**config.mk**
```make
export PLATFORM = ihp-sg13g2
export DESIGN_NAME = rv_pipe_ctrl_flat
export DESIGN_NICKNAME = d
export VERILOG_FILES = /design/src/rtl/rv_ctrl_pkg.sv /design/src/rtl/rv_pipe_ctrl_if.sv /design/src/rtl/rv_decode.sv /design/src/rtl/rv_pipe_ctrl.sv /design/src/flat_wrapper.sv
export SDC_FILE = /design/constraint.sdc
export NUM_CORES = 1
export LEC_CHECK = 0
export ABC_AREA = 0
export BUFFER_PORTS_ARGS = -buffer_cell sg13g2_buf_2
export CAP_MARGIN = 20
export CORE_MARGIN = 20
export CORE_UTILIZATION = 30
export CTS_CLUSTER_SIZE = 6
export DETAILED_ROUTE_END_ITERATION = 7
export GPL_TIMING_DRIVEN = 0
export PLACE_DENSITY = 0.5
export RECOVER_POWER = 50
export REMOVE_ABC_BUFFERS = 1
export SLEW_MARGIN = 10
export SYNTH_ARGS = -nofsm -noshare
export SYNTH_HDL_FRONTEND = slang
export SYNTH_SLANG_ARGS = --single-unit
```
**constraint.sdc**
```tcl
create_clock -name clk -period 1.3 [get_ports clk]
set_input_delay 0.13 -clock clk [delete_from_list [all_inputs] [get_ports clk]]
set_output_delay 0.13 -clock clk [all_outputs]
set_load 0.005 [all_outputs]
```
**src/rtl/rv_ctrl_pkg.sv**
```systemverilog
// Shared encodings for the RV32I pipeline control unit: opcodes, control bundle
// layout, immediate/ALU/result/forwarding codes and the bubble constant.
package rv_ctrl_pkg;

    localparam logic [6:0] OP_R      = 7'b0110011;
    localparam logic [6:0] OP_IMM    = 7'b0010011;
    localparam logic [6:0] OP_LOAD   = 7'b0000011;
    localparam logic [6:0] OP_STORE  = 7'b0100011;
    localparam logic [6:0] OP_BRANCH = 7'b1100011;
    localparam logic [6:0] OP_JAL    = 7'b1101111;
    localparam logic [6:0] OP_JALR   = 7'b1100111;
    localparam logic [6:0] OP_LUI    = 7'b0110111;
    localparam logic [6:0] OP_AUIPC  = 7'b0010111;

    localparam logic [2:0] IMM_NONE = 3'b000;
    localparam logic [2:0] IMM_I    = 3'b001;
    localparam logic [2:0] IMM_S    = 3'b010;
    localparam logic [2:0] IMM_B    = 3'b011;
    localparam logic [2:0] IMM_U    = 3'b100;
    localparam logic [2:0] IMM_J    = 3'b101;

    localparam logic [1:0] ALUOP_ADD   = 2'b00;
    localparam logic [1:0] ALUOP_BR    = 2'b01;
    localparam logic [1:0] ALUOP_FUNC  = 2'b10;
    localparam logic [1:0] ALUOP_PASSB = 2'b11;

    localparam logic [1:0] RES_ALU = 2'b00;
    localparam logic [1:0] RES_MEM = 2'b01;
    localparam logic [1:0] RES_PC4 = 2'b10;

    localparam logic [1:0] FWD_RF  = 2'b00;
    localparam logic [1:0] FWD_WB  = 2'b01;
    localparam logic [1:0] FWD_MEM = 2'b10;

    typedef struct packed {
        logic       reg_write;
        logic       alu_src;
        logic       alu_src_pc;
        logic       mem_write;
        logic       mem_read;
        logic [1:0] result_src;
        logic       branch;
        logic       jump;
        logic [1:0] alu_op;
        logic [2:0] imm_sel;
        logic       valid;
    } ctrl_t;

    localparam int CTRL_W         = $bits(ctrl_t);
    localparam int CTRL_VALID_LSB = 0;
    localparam int CTRL_IMM_LSB   = 1;
    localparam int CTRL_ALUOP_LSB = 4;
    localparam int CTRL_JUMP_BIT  = 6;
    localparam int CTRL_BR_BIT    = 7;
    localparam int CTRL_RES_LSB   = 8;
    localparam int CTRL_MRD_BIT   = 10;
    localparam int CTRL_MWR_BIT   = 11;
    localparam int CTRL_SRCPC_BIT = 12;
    localparam int CTRL_SRC_BIT   = 13;
    localparam int CTRL_RW_BIT    = 14;

    localparam ctrl_t BUBBLE = '0;

endpackage

```
**src/rtl/rv_pipe_ctrl_if.sv**
```systemverilog
// ID-side request and per-stage control outputs of the pipeline control unit.
interface rv_pipe_ctrl_if
    import rv_ctrl_pkg::*;
#(
    parameter int RA_W = 5
);
    logic            id_valid;
    logic [31:0]     id_instr;
    logic            hold;
    logic            ex_redirect;
    logic            stall_if_id;
    logic            flush_if_id;
    ctrl_t           ex_ctrl;
    logic [RA_W-1:0] ex_rd;
    logic [RA_W-1:0] ex_rs1;
    logic [RA_W-1:0] ex_rs2;
    logic            mem_reg_write;
    logic            mem_mem_read;
    logic            mem_mem_write;
    logic [1:0]      mem_result_src;
    logic [RA_W-1:0] mem_rd;
    logic            wb_reg_write;
    logic [1:0]      wb_result_src;
    logic [RA_W-1:0] wb_rd;
    logic [1:0]      fwd_a;
    logic [1:0]      fwd_b;
    logic            illegal;

    modport master (
        output id_valid, id_instr, hold, ex_redirect,
        input  stall_if_id, flush_if_id, ex_ctrl, ex_rd, ex_rs1, ex_rs2,
        input  mem_reg_write, mem_mem_read, mem_mem_write, mem_result_src, mem_rd,
        input  wb_reg_write, wb_result_src, wb_rd, fwd_a, fwd_b, illegal
    );

    modport slave (
        input  id_valid, id_instr, hold, ex_redirect,
        output stall_if_id, flush_if_id, ex_ctrl, ex_rd, ex_rs1, ex_rs2,
        output mem_reg_write, mem_mem_read, mem_mem_write, mem_result_src, mem_rd,
        output wb_reg_write, wb_result_src, wb_rd, fwd_a, fwd_b, illegal
    );
endinterface

```
**src/rtl/rv_decode.sv**
```systemverilog
// Pure combinational RV32I opcode decoder: control bundle plus register-use flags.
module rv_decode
    import rv_ctrl_pkg::*;
(
    input  logic [6:0] opcode,
    output ctrl_t      ctrl,
    output logic       illegal,
    output logic       uses_rs1,
    output logic       uses_rs2
);
    always_comb begin
        ctrl     = BUBBLE;
        illegal  = 1'b0;
        uses_rs1 = 1'b1;
        uses_rs2 = 1'b0;
        case (opcode)
            OP_R: begin
                ctrl.reg_write = 1'b1;
                ctrl.alu_op    = ALUOP_FUNC;
                uses_rs2       = 1'b1;
            end
            OP_IMM: begin
                ctrl.reg_write = 1'b1;
                ctrl.alu_src   = 1'b1;
                ctrl.alu_op    = ALUOP_FUNC;
                ctrl.imm_sel   = IMM_I;
            end
            OP_LOAD: begin
                ctrl.reg_write  = 1'b1;
                ctrl.alu_src    = 1'b1;
                ctrl.mem_read   = 1'b1;
                ctrl.result_src = RES_MEM;
                ctrl.imm_sel    = IMM_I;
            end
            OP_STORE: begin
                ctrl.alu_src   = 1'b1;
                ctrl.mem_write = 1'b1;
                ctrl.imm_sel   = IMM_S;
                uses_rs2       = 1'b1;
            end
            OP_BRANCH: begin
                ctrl.alu_src    = 1'b1;
                ctrl.alu_src_pc = 1'b1;
                ctrl.branch     = 1'b1;
                ctrl.alu_op     = ALUOP_BR;
                ctrl.imm_sel    = IMM_B;
                uses_rs2        = 1'b1;
            end
            OP_JAL: begin
                ctrl.reg_write  = 1'b1;
                ctrl.alu_src    = 1'b1;
                ctrl.alu_src_pc = 1'b1;
                ctrl.jump       = 1'b1;
                ctrl.result_src = RES_PC4;
                ctrl.imm_sel    = IMM_J;
                uses_rs1        = 1'b0;
            end
            OP_JALR: begin
                ctrl.reg_write  = 1'b1;
                ctrl.alu_src    = 1'b1;
                ctrl.jump       = 1'b1;
                ctrl.result_src = RES_PC4;
                ctrl.imm_sel    = IMM_I;
            end
            OP_LUI: begin
                ctrl.reg_write = 1'b1;
                ctrl.alu_src   = 1'b1;
                ctrl.alu_op    = ALUOP_PASSB;
                ctrl.imm_sel   = IMM_U;
                uses_rs1       = 1'b0;
            end
            OP_AUIPC: begin
                ctrl.reg_write  = 1'b1;
                ctrl.alu_src    = 1'b1;
                ctrl.alu_src_pc = 1'b1;
                ctrl.alu_op     = ALUOP_ADD;
                ctrl.imm_sel    = IMM_U;
                uses_rs1        = 1'b0;
            end
            default: begin
                illegal  = 1'b1;
                uses_rs1 = 1'b0;
            end
        endcase
        ctrl.valid = !illegal;
    end
endmodule

```
**src/rtl/rv_pipe_ctrl.sv**
```systemverilog
// Pipelined control for the 5-stage RV32I core: ID decode, ID/EX, EX/MEM, MEM/WB
// control registers, load-use stall, redirect flush and EX forwarding selects.
module rv_pipe_ctrl
    import rv_ctrl_pkg::*;
#(
    parameter int RA_W           = 5,
    parameter bit LOAD_USE_STALL = 1'b1,
    parameter bit FWD_EN         = 1'b1
)(
    input  logic           clk,
    input  logic           rst_n,
    rv_pipe_ctrl_if.slave  bus
);
    ctrl_t           dec_ctrl;
    logic            dec_illegal, dec_rs1, dec_rs2;
    logic [RA_W-1:0] id_rd, id_rs1, id_rs2;
    logic            id_live, load_use;
    logic            unused_instr_bits;

    ctrl_t           ex_ctrl_q;
    logic [RA_W-1:0] ex_rd_q, ex_rs1_q, ex_rs2_q;
    logic            mem_rw_q, mem_mrd_q, mem_mwr_q;
    logic [1:0]      mem_res_q;
    logic [RA_W-1:0] mem_rd_q;
    logic            wb_rw_q;
    logic [1:0]      wb_res_q;
    logic [RA_W-1:0] wb_rd_q;
    logic            illegal_q;
    logic [1:0]      fwd_a_c, fwd_b_c;

    rv_decode u_decode (
        .opcode   (bus.id_instr[6:0]),
        .ctrl     (dec_ctrl),
        .illegal  (dec_illegal),
        .uses_rs1 (dec_rs1),
        .uses_rs2 (dec_rs2)
    );

    assign id_rd  = bus.id_instr[7  +: RA_W];
    assign id_rs1 = bus.id_instr[15 +: RA_W];
    assign id_rs2 = bus.id_instr[20 +: RA_W];
    assign unused_instr_bits = ^{bus.id_instr[31:25], bus.id_instr[14:12]};

    assign id_live = bus.id_valid && !dec_illegal;

    // A bubble already sits in EX after the stall cycle, so each hazard stalls once.
    assign load_use = LOAD_USE_STALL && ex_ctrl_q.mem_read && (ex_rd_q != '0) && bus.id_valid &&
                      ((dec_rs1 && ex_rd_q == id_rs1) || (dec_rs2 && ex_rd_q == id_rs2));

    assign bus.stall_if_id = bus.hold || (!bus.ex_redirect && load_use);
    assign bus.flush_if_id = !bus.hold && bus.ex_redirect;

    always_ff @(posedge clk or negedge rst_n) begin
        if (!rst_n) begin
            ex_ctrl_q <= BUBBLE;
            ex_rd_q   <= '0;
            ex_rs1_q  <= '0;
            ex_rs2_q  <= '0;
            mem_rw_q  <= 1'b0;
            mem_mrd_q <= 1'b0;
            mem_mwr_q <= 1'b0;
            mem_res_q <= '0;
            mem_rd_q  <= '0;
            wb_rw_q   <= 1'b0;
            wb_res_q  <= '0;
            wb_rd_q   <= '0;
            illegal_q <= 1'b0;
        end else if (!bus.hold) begin
            mem_rw_q  <= ex_ctrl_q.reg_write;
            mem_mrd_q <= ex_ctrl_q.mem_read;
            mem_mwr_q <= ex_ctrl_q.mem_write;
            mem_res_q <= ex_ctrl_q.result_src;
            mem_rd_q  <= ex_rd_q;
            wb_rw_q   <= mem_rw_q;
            wb_res_q  <= mem_res_q;
            wb_rd_q   <= mem_rd_q;
            // Wrong-path instructions are squashed before they can flag illegal.
            illegal_q <= bus.id_valid && dec_illegal && !bus.ex_redirect;
            if (bus.ex_redirect || load_use || !id_live) begin
                ex_ctrl_q <= BUBBLE;
                ex_rd_q   <= '0;
                ex_rs1_q  <= '0;
                ex_rs2_q  <= '0;
            end else begin
                // Unused register fields are zeroed so they never raise a false forward.
                ex_ctrl_q <= dec_ctrl;
                ex_rd_q   <= dec_ctrl.reg_write ? id_rd  : '0;
                ex_rs1_q  <= dec_rs1            ? id_rs1 : '0;
                ex_rs2_q  <= dec_rs2            ? id_rs2 : '0;
            end
        end
    end

    function automatic logic [1:0] fwd_sel(input logic [RA_W-1:0] rs);
        if (mem_rw_q && mem_rd_q != '0 && mem_rd_q == rs)
            return FWD_MEM;
        else if (wb_rw_q && wb_rd_q != '0 && wb_rd_q == rs)
            return FWD_WB;
        else
            return FWD_RF;
    endfunction

    always_comb begin
        fwd_a_c = FWD_RF;
        fwd_b_c = FWD_RF;
        if (FWD_EN) begin
            fwd_a_c = fwd_sel(ex_rs1_q);
            fwd_b_c = fwd_sel(ex_rs2_q);
        end
    end

    assign bus.ex_ctrl        = ex_ctrl_q;
    assign bus.ex_rd          = ex_rd_q;
    assign bus.ex_rs1         = ex_rs1_q;
    assign bus.ex_rs2         = ex_rs2_q;
    assign bus.mem_reg_write  = mem_rw_q;
    assign bus.mem_mem_read   = mem_mrd_q;
    assign bus.mem_mem_write  = mem_mwr_q;
    assign bus.mem_result_src = mem_res_q;
    assign bus.mem_rd         = mem_rd_q;
    assign bus.wb_reg_write   = wb_rw_q;
    assign bus.wb_result_src  = wb_res_q;
    assign bus.wb_rd          = wb_rd_q;
    assign bus.fwd_a          = fwd_a_c;
    assign bus.fwd_b          = fwd_b_c;
    assign bus.illegal        = illegal_q;
endmodule
```
**src/flat_wrapper.sv**
```systemverilog
// flat-port wrapper written by rule: the top's interface ports become plain ports
module rv_pipe_ctrl_flat import rv_ctrl_pkg::*;
#(
    parameter int RA_W           = 5,
    parameter bit LOAD_USE_STALL = 1'b1,
    parameter bit FWD_EN         = 1'b1
)
  (clk, rst_n, bus_id_valid, bus_id_instr, bus_hold, bus_ex_redirect, bus_stall_if_id, bus_flush_if_id, bus_ex_ctrl, bus_ex_rd, bus_ex_rs1, bus_ex_rs2, bus_mem_reg_write, bus_mem_mem_read, bus_mem_mem_write, bus_mem_result_src, bus_mem_rd, bus_wb_reg_write, bus_wb_result_src, bus_wb_rd, bus_fwd_a, bus_fwd_b, bus_illegal);
  rv_pipe_ctrl_if #(.RA_W(RA_W)) bus_i ();
  input  logic clk;
  input  logic rst_n;
  input wire logic [$bits(bus_i.id_valid)-1:0] bus_id_valid;
  input wire logic [$bits(bus_i.id_instr)-1:0] bus_id_instr;
  input wire logic [$bits(bus_i.hold)-1:0] bus_hold;
  input wire logic [$bits(bus_i.ex_redirect)-1:0] bus_ex_redirect;
  output wire logic [$bits(bus_i.stall_if_id)-1:0] bus_stall_if_id;
  output wire logic [$bits(bus_i.flush_if_id)-1:0] bus_flush_if_id;
  output wire logic [$bits(bus_i.ex_ctrl)-1:0] bus_ex_ctrl;
  output wire logic [$bits(bus_i.ex_rd)-1:0] bus_ex_rd;
  output wire logic [$bits(bus_i.ex_rs1)-1:0] bus_ex_rs1;
  output wire logic [$bits(bus_i.ex_rs2)-1:0] bus_ex_rs2;
  output wire logic [$bits(bus_i.mem_reg_write)-1:0] bus_mem_reg_write;
  output wire logic [$bits(bus_i.mem_mem_read)-1:0] bus_mem_mem_read;
  output wire logic [$bits(bus_i.mem_mem_write)-1:0] bus_mem_mem_write;
  output wire logic [$bits(bus_i.mem_result_src)-1:0] bus_mem_result_src;
  output wire logic [$bits(bus_i.mem_rd)-1:0] bus_mem_rd;
  output wire logic [$bits(bus_i.wb_reg_write)-1:0] bus_wb_reg_write;
  output wire logic [$bits(bus_i.wb_result_src)-1:0] bus_wb_result_src;
  output wire logic [$bits(bus_i.wb_rd)-1:0] bus_wb_rd;
  output wire logic [$bits(bus_i.fwd_a)-1:0] bus_fwd_a;
  output wire logic [$bits(bus_i.fwd_b)-1:0] bus_fwd_b;
  output wire logic [$bits(bus_i.illegal)-1:0] bus_illegal;
  assign bus_i.id_valid = bus_id_valid;
  assign bus_i.id_instr = bus_id_instr;
  assign bus_i.hold = bus_hold;
  assign bus_i.ex_redirect = bus_ex_redirect;
  assign bus_stall_if_id = bus_i.stall_if_id;
  assign bus_flush_if_id = bus_i.flush_if_id;
  assign bus_ex_ctrl = bus_i.ex_ctrl;
  assign bus_ex_rd = bus_i.ex_rd;
  assign bus_ex_rs1 = bus_i.ex_rs1;
  assign bus_ex_rs2 = bus_i.ex_rs2;
  assign bus_mem_reg_write = bus_i.mem_reg_write;
  assign bus_mem_mem_read = bus_i.mem_mem_read;
  assign bus_mem_mem_write = bus_i.mem_mem_write;
  assign bus_mem_result_src = bus_i.mem_result_src;
  assign bus_mem_rd = bus_i.mem_rd;
  assign bus_wb_reg_write = bus_i.wb_reg_write;
  assign bus_wb_result_src = bus_i.wb_result_src;
  assign bus_wb_rd = bus_i.wb_rd;
  assign bus_fwd_a = bus_i.fwd_a;
  assign bus_fwd_b = bus_i.fwd_b;
  assign bus_illegal = bus_i.illegal;
  rv_pipe_ctrl #(.RA_W(RA_W), .LOAD_USE_STALL(LOAD_USE_STALL), .FWD_EN(FWD_EN)) u_core (.clk(clk), .rst_n(rst_n), .bus(bus_i));
endmodule
```
Yosys cells after proc, flatten, opt, wreduce, memory -nomap -nowiden
Cells that the tools add are included.
Word-level totals
  output and inout bits: 55
  register bits: 49
Operators by class
  equal/unequal tests: 15
  multiplexer cells: 24
  reductions and logical operators: 36
Operator list (count)
  5-bit == test: 6
  5-bit two-way mux: 6
  7-bit by 6-bit == test with 1-bit output (second input constant): 3
  7-bit == test (second input constant): 3
  1-bit logical AND: 16
  15-bit two-way mux: 1
  3-bit case mux with 5 select lines: 1
  5-bit nonzero test: 3
  7-bit by 5-bit == test with 1-bit output (second input constant): 2
  1-bit two-way mux: 12
  3-bit OR reduction: 3
  9-bit OR reduction: 1
  8-bit OR reduction: 1
  7-bit by 2-bit == test with 1-bit output (second input constant): 1
  7-bit OR reduction: 1
  2-bit case mux with 3 select lines: 1
  2-bit OR reduction: 3
  6-bit OR reduction: 1
  1-bit logical OR: 4
  2-bit two-way mux: 2
  2-bit case mux with 2 select lines: 1
  1-bit logical NOT: 3

Depth between registers and ports, before layout
Gate-level depths: netlist of the first run.
  depth in word-level cells: 9
  depth in mapped cells: 8
  depth with buffers taken out: 5

Cells and area by module
A second synthesis of the first run with hierarchy kept.
Unflattened totals
  cells, all modules: 344
  area, all modules: 5821.7 um^2
By module, submodules not included
  rv_pipe_ctrl: cells an instance 287, sequential area each 2400.5 um^2, area each 5268.5 um^2, instances 1
  rv_decode: cells an instance 57, sequential area each 0.0 um^2, area each 553.2 um^2, instances 1

Worst setup path before layout of the first run
OpenSTA, ideal clock, no wires.
  path type: input -> register
  from: in bus_id_instr[4]
  to: reg u_core.ex_ctrl_q (netlist bit u_core.bus.ex_ctrl[0])
  data arrival time: 1.040 ns
  cell stages on the path: 7
  library setup time: 0.122 ns
  path buffers: 2
  path slack: 0.138 ns
  cells stage by stage: buf_8 -> nand3b_1 -> a21oi_2 -> nand4_1 -> a21oi_2 -> buf_8 -> o21ai_1
Between the ends
  cells in the longest elaborated chain, start to end: 9
  elaborated cells between the ends (all ways): 23
Ends and longest elaborated chain
  start: declaration: line flat_wrapper.sv:13  | input wire logic [$bits(bus_i.id_instr)-1:0] bus_id_instr;
  7-bit == test (tied with other cells): line rv_decode.sv:16  | case (opcode)
  6-bit OR reduction (no line) or 3-bit OR reduction (tied branches)
  1-bit two-way mux: line rv_decode.sv:16
  1-bit logical AND: line rv_pipe_ctrl.sv:48  | ((dec_rs1 && ex_rd_q == id_rs1) || (dec_rs2 && ex_rd_q == id_rs2));
  1-bit logical OR: line rv_pipe_ctrl.sv:48
  1-bit logical AND: line rv_pipe_ctrl.sv:47  | assign load_use = LOAD_USE_STALL && ex_ctrl_q.mem_read && (ex_rd_q != '0) && bus.id_valid &&
  1-bit logical OR (2 in series): line rv_pipe_ctrl.sv:79  | if (bus.ex_redirect || load_use || !id_live) begin
  15-bit two-way mux (*): line rv_pipe_ctrl.sv:79
  end signal: assignment: line rv_pipe_ctrl.sv:86  | ex_ctrl_q <= dec_ctrl;
  end: declaration: line rv_pipe_ctrl.sv:20  | ctrl_t ex_ctrl_q;
Every way passes the cells marked *; elsewhere a longest branch is shown, timed or not.
A chain may end at the register's enable or synchronous reset.

Worst setup path after layout of the first run
  from: reg u_core.ex_rd_q[0], in the netlist u_core.bus.ex_rd[0]
  to: out bus_stall_if_id
Between the ends
  cells in the longest elaborated chain, start to end: 6
  elaborated cells between the ends (all ways): 11
Ends and longest elaborated chain
  start: declaration: line rv_pipe_ctrl.sv:21  | logic [RA_W-1:0] ex_rd_q, ex_rs1_q, ex_rs2_q;
  start signal: assignment: line rv_pipe_ctrl.sv:87  | ex_rd_q <= dec_ctrl.reg_write ? id_rd : '0;
  5-bit == test or 5-bit nonzero test (tied branches): line rv_pipe_ctrl.sv:48, rv_pipe_ctrl.sv:47
  1-bit logical AND, on equally long branches: line rv_pipe_ctrl.sv:48, rv_pipe_ctrl.sv:47
  1-bit logical OR or 1-bit logical AND (tied branches): line rv_pipe_ctrl.sv:48, rv_pipe_ctrl.sv:47
  1-bit logical AND (*): line rv_pipe_ctrl.sv:47
  1-bit logical AND (*): line rv_pipe_ctrl.sv:50  | assign bus.stall_if_id = bus.hold || (!bus.ex_redirect && load_use);
  1-bit logical OR (*): line rv_pipe_ctrl.sv:50
  end: declaration: line flat_wrapper.sv:16  | output wire logic [$bits(bus_i.stall_if_id)-1:0] bus_stall_if_id;
Marked as above.

==> results of run 1 <==
==> through the flow <==
step / std cells / hold slack, ns
finish: 407 / 0.0730
global route: 407 / 0.0530
CTS: 396 / 0.0575
detailed placement: 362 / 0.282
global placement: 330 / 0.280
floorplan: 249 / 0.225
==> tightest hold or removal path, cell delays in order <==
cell     delay [ns]
buf_2          0.06
nand4_1        0.04
o21ai_1        0.05
==> layout make-up <==
| class | instances | area, µm² | area share, % |
|---|---|---|---|
| Inverter | 4 | 21.8 | 0.366 |
| Multi-Input combinational cell | 199 | 2190 | 36.8 |
| Timing Repair Buffer | 147 | 1330 | 22.3 |
| Clock buffer | 9 | 131 | 2.19 |
| Clock inverter | 2 | 10.9 | 0.183 |
| Sequential cell | 46 | 2270 | 38.1 |
==> state kept, by name, indices dropped and copies added (netlist names), 2 cells and up <==
name	count
u_core.bus.wb_rd	5
u_core.bus.mem_rd	5
u_core.bus.ex_rd	5
u_core.bus.wb_result_src	2
u_core.bus.ex_rs2	5
u_core.bus.ex_ctrl	13
u_core.bus.ex_rs1	5
==> power breakdown <==
part,internal (mW),switching [mW]
Sequential,1.92,0.00683
Combinational,0.0949,0.113
Clock,0.259,0.315
==> worst max-delay path by stage <==
stage,slack [ns],endpoint
6_report,-0.12,bus_stall_if_id
5_1_grt,-0.21,bus_stall_if_id
4_1_cts,-0.07,bus_stall_if_id
3_5_place_dp,-0.64,u_core.bus.ex_ctrl[7]$_DFFE_PN0N_
3_3_place_gp,-1.22,u_core.bus.ex_ctrl[4]$_DFFE_PN0N_
2_1_floorplan,-0.19,u_core.bus.ex_ctrl[4]$_DFFE_PN0N_
==> cell families (layout without fill, tap and decap cells) <==
group	Yosys count	in the layout	synth area share (%)
and+or+nand+nor	109	109	21.2
DFF	46	46	48.7
muxes	17	17	6.66
AOI/OAI and AO/OA	43	43	8.86
xor gates and xnor gates	30	30	9.41
buffers and inverters	25	162	5.17
==> timing repair <==
item	4_1_cts	5_1_grt
setup endpoints to repair	30	23
hold endpoints to repair	0	0
pin swaps	16	14
setup buffers	25	12
resized for setup	39	14
==> metal layers <==
metal   vias up  track usage (%)  wire [µm]  share of wire [%]
Metal4        0                0         60               0.48
Metal3       17             10.7       5940                 48
Metal5        -                0          0                  0
Metal2     1080             14.6       6390                 52
Metal1     1243                -          -                  -
==> cell usage in the layout (no fill, tap or decap), drive strengths merged <==
cell and count:
buf 156, dfrbpq 46, o21ai 35, nand2 34
xor2 20, nand3 17, mux2 17, xnor2 10
nand4 9, nand2b 9, nor2 8, nor3 7
inv 6, nor4 6, and2 5, a21oi 5
or4 4, nand3b 4, nor2b 4, a21o 2
and4 1, or2 1, a22oi 1
==> metrics.txt, run 1 <==
post-synth cell types=25; Max IR drop VDD=a little over 5 mV; Max FO, Critical Path=4; failing checks=negative setup slack; hold path endpoint=u_core.bus.ex_rd[1]$_DFFE_PN0N_; final setup TNS=-0.193 ns; r2r startpoint=u_core.bus.ex_rd[0]$_DFFE_PN0N_; setup ws final=-0.115 ns; Nets=about 440; die area=between 0.02 and 0.03 mm²; Final period util=109%; Yosys reg bits=46; TritonCTS clock tree=built; gpl congestion=approximately 0.52; dpl cell area=0.00538 mm²; layout cell share with drive strength beyond 1=between 20% and 30%; clock transition at the registers of the reported paths=~0.050 ns; DRC=0; final critical-path required period=around 1.4 ns; worst clock skew=~0.0063 ns; pin count of the biggest net entering global routing=9; Initial Util=between 30% and 40%; Post-Route WL=approximately 12,000 µm; Root Driver=buf_4; worst path cell trace=xor2_1 > nor3_2 > nand4_1 > a21oi_2 > buf_8 > a21o_1 > buf_2; FF-to-FF setup slack=-0.08 ns; final setup vio count=2; most common cell in the netlist=dfrbpq_1; total power=2.71 mW; initial antenna violation count=0; fmax=between 700 and 800 MHz; Fillers=between 900 and 1,000; number of tapcells=0; number of max-cap violations=0; Critical Path RT=between 1 and 1.5 ns; Area contributors post-synth=dfrbpq_1 49%, o21ai_1 6.9%, mux2_1 6.7%; clock latency on the worst-skew pair=between 0.2 and 0.25 ns; WP depth=7; Bufs on Longest Clock Path=2; CP Class=reg2out; port bufs=81; Top delay family on crit path=simple AND/OR/NAND/NOR gates; RR Endpoint=u_core.bus.ex_rs2[2]$_DFFE_PN0N_; Synth Cell Area=roughly 0.0046 mm²; Yosys top cell by area=dfrbpq_1; Pleak=about 600 nW; CP arrival=roughly 1.3 ns; synth warn=1; Critical-path top delay cell=dfrbpq_2; number of inserted diodes=0; unrepaired setup endpoints after global routing=yes; first-pass GRT wire length=~18,000 µm; Worst Setup SP=u_core.bus.ex_rd[0]$_DFFE_PN0N_; status=complete, but fails checks; Place WS=-0.636 ns; Core Box Area=approximately 0.015 mm²; Post-synth top flop=dfrbpq_1; vias per inst=around 5.7; Cell Pwr Density=about 460 mW/mm²; Finished Core Util=between 30 and 40%; final instance area=between 0.005 and 0.006 mm²; hpwl dp=about 9400 µm; DIE HEIGHT=164 µm; R2R depth=11; num rows=32; class of the worst hold path=in2reg; GRT overflow=0; total I/O pin count=approximately 90; Rel. slew slack=just under 90%; Worst Setup Start Kind=register; max-fanout violation count=0; clk sinks=46; crit end category=primary output; mean post-synth cell area=around 17 µm²; worst hold start=bus_id_instr[8]; Die X-Extent=164 µm; Cells after Synth=270; Fin. Hold Viols=0; Buf+Inv Stages, Crit Path=2; Slew Limit Fails=0; CTS Hold Buffers Added=0; Tot GR Track Use=under 10%; Layout area overhead=28.6%; commonest cells in the netlist=46 x dfrbpq_1, 35 x o21ai_1, 34 x nand2_1; TritonRoute pass-1 iters=4; Post-DRT Antenna Nets=0; share of Yosys cell area claimed by the top area cell type=between 40% and 50%; number of buffers created by CTS=9; max incr delay on CP=0.21 ns; sequential area share after synthesis=between 40 and 50%; Hold Path Depth=3; vias in the first global route=approximately 2,500; H-tree Lvls=3; Avg WL per Cell=about 30 µm; Iteration-0 DRC Markers=65; routed vias=2,340; Worst-Margin Slew=roughly 0.26 ns
No activity file was read; power rests on OpenSTA's default activity.
==> run 2, diff against run 1 <==
- clock period: 1.3 -> 1.5 ns (I/O delays scaled with it)
==> run 2 against run 1 <==
Net effect: the flow now finishes without violations; largest power group unchanged; clock power decreased by 14%; sequential share of layout area up 1.2 points; die area unchanged; wire length is 2.1% lower; via count shrank 1.7%; global-route usage down 0.16 points; sequential power shrank 13%; first-iteration DRC count is 7.7% higher.
==> metrics.txt, run 2 (synthesis results as in run 1) <==
most common cell after layout, fill and taps aside=buf_1; CP Class=in2out; die area=about 0.027 mm²; Metal3 wire length=around 5800 µm; Worst Setup Start Kind=input port; max FFs per register=13; hpwl dp=~9400 µm; Max FO, Critical Path=8; CP arrival=roughly 1.3 ns; number of buffers created by CTS=9; clock latency on the worst-skew pair=0.23 ns; Cell Pwr Density=408 mW/mm²; worst hold start=bus_id_instr[8]; Metal4 WL=roughly 56 µm; dpl cell area=about 0.0054 mm²; DRC=0; Metal2 Resource Use GR=14.2%; port bufs=81; layout cell share with drive strength beyond 1=between 20% and 30%; TritonRoute pass-1 iters=4; r2r startpoint=u_core.bus.ex_rd[3]$_DFFE_PN0N_; GRT overflow=0; clock transition at the registers of the reported paths=~0.050 ns; Nets=433; Iteration-0 DRC Markers=70; Layout area overhead=24.1%; initial antenna violation count=0; Rel. slew slack=89.7%; # placed instances=roughly 360; fmax=674 MHz; hold path endpoint=u_core.bus.ex_rd[1]$_DFFE_PN0N_; number of max-cap violations=0; global routing's busiest layer=Metal2; Core Box Area=between 0.01 and 0.015 mm²; number of tapcells=0; RR Endpoint=u_core.bus.ex_rs2[2]$_DFFE_PN0N_; WHS=approximately 0.094 ns; vias in the first global route=2,446; pin count of the biggest net entering global routing=9; Avg WL per Cell=30.6 µm; Max IR drop VDD=approximately 3.6 mV; Post-Route WL=between 10,000 and 15,000 µm; Tot GR Track Use=~6.0%; total I/O pin count=92; gpl congestion=between 0.5 and 0.6; Root Driver=buf_4; number of inserted diodes=0; Worst-Margin Slew=around 0.26 ns; num rows=32; unrepaired setup endpoints after global routing=yes; DRT Metal2 WL=~6200 µm; Slew Limit Fails=0; Initial Util=30.9%; clk sinks=46; storage element area=approximately 0.0023 mm²; Metal4 Resource Use GR=0%; Finished Core Util=around two fifths; routed vias=roughly 2,300; setup ws final=between 0.015 and 0.02 ns; Hold Path Depth=3; area of the multi-input gates=0.00215 mm²; Die X-Extent=roughly 160 µm; status=complete, no violations; final setup TNS=0 ns; class of the worst hold path=in2reg; R2R depth=12; final instance area=about 0.0057 mm²; Pleak=just under 600 nW; crit end category=primary output; first-pass GRT wire length=17,700 µm; Bufs on Longest Clock Path=2; Final period util=between 90% and 100%; total power=~2.3 mW; final setup vio count=0; DIE HEIGHT=~160 µm; max-fanout violation count=0; vias per inst=around 5.8; Post-DRT Antenna Nets=0; commonest non-fill, non-tap cells in the layout=72 x buf_1, 59 x buf_2, 42 x dfrbpq_1; Cell Count, Final, Fillers Out=396; Fin. Hold Viols=0; TritonCTS clock tree=built; Critical Path RT=roughly 1.4 ns; final critical-path required period=about 1.5 ns; Place WS=-0.456 ns; FF-to-FF setup slack=around 0.12 ns; H-tree Lvls=3; Fillers=~1,000; worst clock skew=0.00540 ns; Metal3 Usage GRT=between 10% and 20%
run 2: area by class of cell:
cell class / count / area share (%)
Inverter: 4 / 0.379
Clock buffer: 9 / 2.27
Multi-Input combinational cell: 199 / 37.5
Sequential cell: 46 / 39.4
Timing Repair Buffer: 136 / 20.3
Clock inverter: 2 / 0.190
run 2: how the worst max path moves through the flow:
stage,start,endpoint,slack (ns),cells after the start
final,bus_id_instr[6],bus_stall_if_id,0.02,11
after global routing,bus_id_instr[6],bus_stall_if_id,-0.06,11
after CTS,u_core.bus.ex_rd[0]$_DFFE_PN0N_,bus_stall_if_id,0.01,7
after detailed placement,bus_id_instr[0],u_core.bus.ex_ctrl[7]$_DFFE_PN0N_,-0.46,10
after global placement,bus_hold,u_core.bus.ex_ctrl[4]$_DFFE_PN0N_,-1.04,5
after floorplan,bus_id_valid,u_core.bus.ex_ctrl[4]$_DFFE_PN0N_,-0.01,5
run 2: critical path, cell delays in order:
cell and delay [ns]:
buf_2 0.08, buf_8 0.09, buf_8 0.08, nand2_1 0.03, and4_2 0.24, nand4_1 0.18
a21oi_2 0.13, buf_2 0.11, buf_8 0.08, a21o_1 0.09, buf_2 0.08
run 2: power by group:
part | internal, mW | switching (mW)
clock | 0.225 | 0.272
sequential | 1.67 | 0.00674
combinational | 0.0786 | 0.0959
run 2: timing repair:
item / in CTS / in global routing
setup endpoints to repair: 9 / 12
setup buffers: 10 / 15
endpoints found under the hold margin: 0 / 0
pin swaps: 2 / 8
resized for setup: 17 / 12
hold buffers: 0 / 0
run 2: layer usage:
metal / up-vias / share of wire [%]
Metal1: 1221 / -
Metal2: 1064 / 51
Metal3: 16 / 48
Metal4: 0 / 0.46
Metal5: - / 0
==> run 3, diff against run 2 <==
- GPL_TIMING_DRIVEN: 0 -> 1
- REMOVE_ABC_BUFFERS: 1 -> not set
==> run 3 against run 2 <==
Net effect: global-route usage down 0.41 points; power fell by 0.75%; critical endpoint unchanged; critical path type is now reg2out; clock skew about the same; clock-buffer cell count unchanged; largest cell class unchanged; register-to-register slack improved by 0.15 ns; hold slack worse by 0.0046 ns.
==> metrics.txt, run 3 (synthesis results as in run 1) <==
Seq pwr share=a little under three quarters; Layout area overhead=19.3%; worst hold start=bus_id_instr[7]; Max FO, Critical Path=4; initial antenna violation count=0; Die X-Extent=164 µm; TritonRoute pass-1 iters=4; Top delay family on crit path=compound AO/OA/AOI/OAI gates; first-pass GRT wire length=between 15,000 and 20,000 µm; TritonCTS clock tree=built; vias per inst=approximately 5.9; P_int=1.96 mW; status=complete, no violations; Rel. slew slack=between 90% and 100%; Iteration-0 DRC Markers=96; Net Switching=between 300 and 400 µW; Cell Pwr Density=about 420 mW/mm²; RR Endpoint=u_core.bus.ex_rd[3]$_DFFE_PN0N_; clock latency on the worst-skew pair=around 0.23 ns; number of tapcells=0; Nets=~410; Buf+Inv Stages, Crit Path=1; Post-Route WL=11,000 µm; Hold Path Depth=3; number of buffers created by CTS=9; H-tree Lvls=3; Critical-path top delay cell=dfrbpq_1; Bufs on Longest Clock Path=2; number of inserted diodes=0; Initial Util=30.9%; commonest non-fill, non-tap cells in the layout=66 x buf_2, 50 x buf_1, 41 x dfrbpq_1; GRT overflow=0; sw frac=between 15 and 20%; r2r startpoint=u_core.bus.ex_rd[4]$_DFFE_PN0N_; unrepaired setup endpoints after global routing=no; max incr delay on CP=0.22 ns; Clk pwr share=between 20% and 30%; hold path endpoint=u_core.bus.ex_rd[0]$_DFFE_PN0N_; DRC=0; Tot GR Track Use=under 10%; combinational fraction of design power=under 10%; final setup vio count=0; total power=roughly 2.3 mW; number of max-cap violations=0; hpwl dp=around 8900 µm; clock transition at the registers of the reported paths=roughly 0.050 ns; CP arrival=around 1.2 ns; port bufs=81; Fin. Hold Viols=0; max FFs per register=13; Worst-Margin Slew=0.227 ns; Final period util=between 90% and 100%; final critical-path required period=about 1.4 ns; FF-to-FF setup slack=between 0.2 and 0.3 ns; Avg WL per Cell=29.1 µm; syn nets=307; most common cell after layout, fill and taps aside=buf_2; Root Driver=buf_4; routed vias=between 2,000 and 2,500; class of the worst hold path=in2reg; fmax=732 MHz; crit end category=primary output; num rows=32; die area=about 0.027 mm²; Pleak=slightly above 600 nW; Slew Limit Fails=0; DIE HEIGHT=roughly 160 µm; clk sinks=46; Fillers=1,010; pin count of the biggest net entering global routing=9; Max IR drop VDD=9.07 mV; layout cell share with drive strength beyond 1=21.8%; Worst Setup Start Kind=register; R2R depth=7; total I/O pin count=92; gpl congestion=0.515; Critical Path RT=~1.4 ns; CP Class=reg2out; Post-DRT Antenna Nets=0; Core Box Area=approximately 0.015 mm²; worst path cell trace=xor2_1 > nor3_1 > nand4_1 > a21oi_2 > a21o_1 > buf_2; worst clock skew=0.00491 ns; vias in the first global route=2,405; final setup TNS=0 ns; max-fanout violation count=0
-- run 3: cell count changes in the layout (fill, tap and decap cells not counted), moves of 2 or more --
cell    before  now
buf_1       72   50
and2_2       2    0
buf_2       59   66
and2_1       3    5
buf_8        4    0
-- run 3: layout make-up --
class / count / area [µm²] / share of cell area (%)
clock inverters: 2 / 10.9 / 0.197
inverters: 4 / 21.8 / 0.394
repair buffers: 116 / 962 / 17.4
flip-flops and latches: 46 / 2260 / 41.0
multi-input cells: 199 / 2140 / 38.7
clock buffers: 9 / 131 / 2.37
-- run 3: worst max-delay path by stage --
stage                               startpoint                                end  slack [ns]  cells after the start
2_1_floorplan                  bus_id_instr[4]  u_core.bus.ex_ctrl[0]$_DFFE_PN0N_        0.32                      7
3_3_place_gp                   bus_id_instr[5]    u_core.bus.ex_rd[3]$_DFFE_PN0N_        0.16                      8
3_5_place_dp                   bus_id_instr[3]    u_core.bus.ex_rd[3]$_DFFE_PN0N_        0.15                      8
4_1_cts        u_core.bus.ex_rd[0]$_DFFE_PN0N_                    bus_stall_if_id        0.07                      6
5_1_grt        u_core.bus.ex_rd[4]$_DFFE_PN0N_                    bus_stall_if_id       0.001                      6
6_report       u_core.bus.ex_rd[4]$_DFFE_PN0N_                    bus_stall_if_id        0.13                      6
-- run 3: repair_timing --
item | 4_1_cts | 5_1_grt
setup buffers | 0 | 1
hold buffers | 0 | 0
resized for setup | 0 | 6
setup endpoints to repair | 0 | 2
-- run 3: tightest hold or removal path, stage by stage --
cell	delay, ns
buf_2	0.06
nand4_1	0.04
o21ai_1	0.05
-- run 3: power by group through the flow --
stage | clock [mW] | sequential [mW] | combinational (mW)
after CTS | 0.518 | 1.67 | 0.158
after floorplan | 0 | 1.69 | 0.0823
after global placement | 0 | 1.69 | 0.157
final | 0.500 | 1.67 | 0.154
after detailed placement | 0 | 1.69 | 0.157
after global routing | 0.569 | 1.67 | 0.170
-- run 3: metal layers --
layer	routed length, µm	track usage (%)
Metal5	0	0
Metal4	47	0
Metal3	5330	9.57
Metal2	5580	13.4
-- run 3: metrics by stage --
stage          hold WS (ns)  instance area, µm²  util [%]  std cells  setup slack [ns]
2_1_floorplan         0.247                4630         -        270             0.318
3_3_place_gp          0.282                5400      36.1        364             0.157
3_5_place_dp          0.288                5400      36.1        364             0.146
4_1_cts              0.0842                5540      37.0        375            0.0737
5_1_grt              0.0815                5520      36.9        376          0.000974
6_report             0.0894                5520      36.9        376             0.134
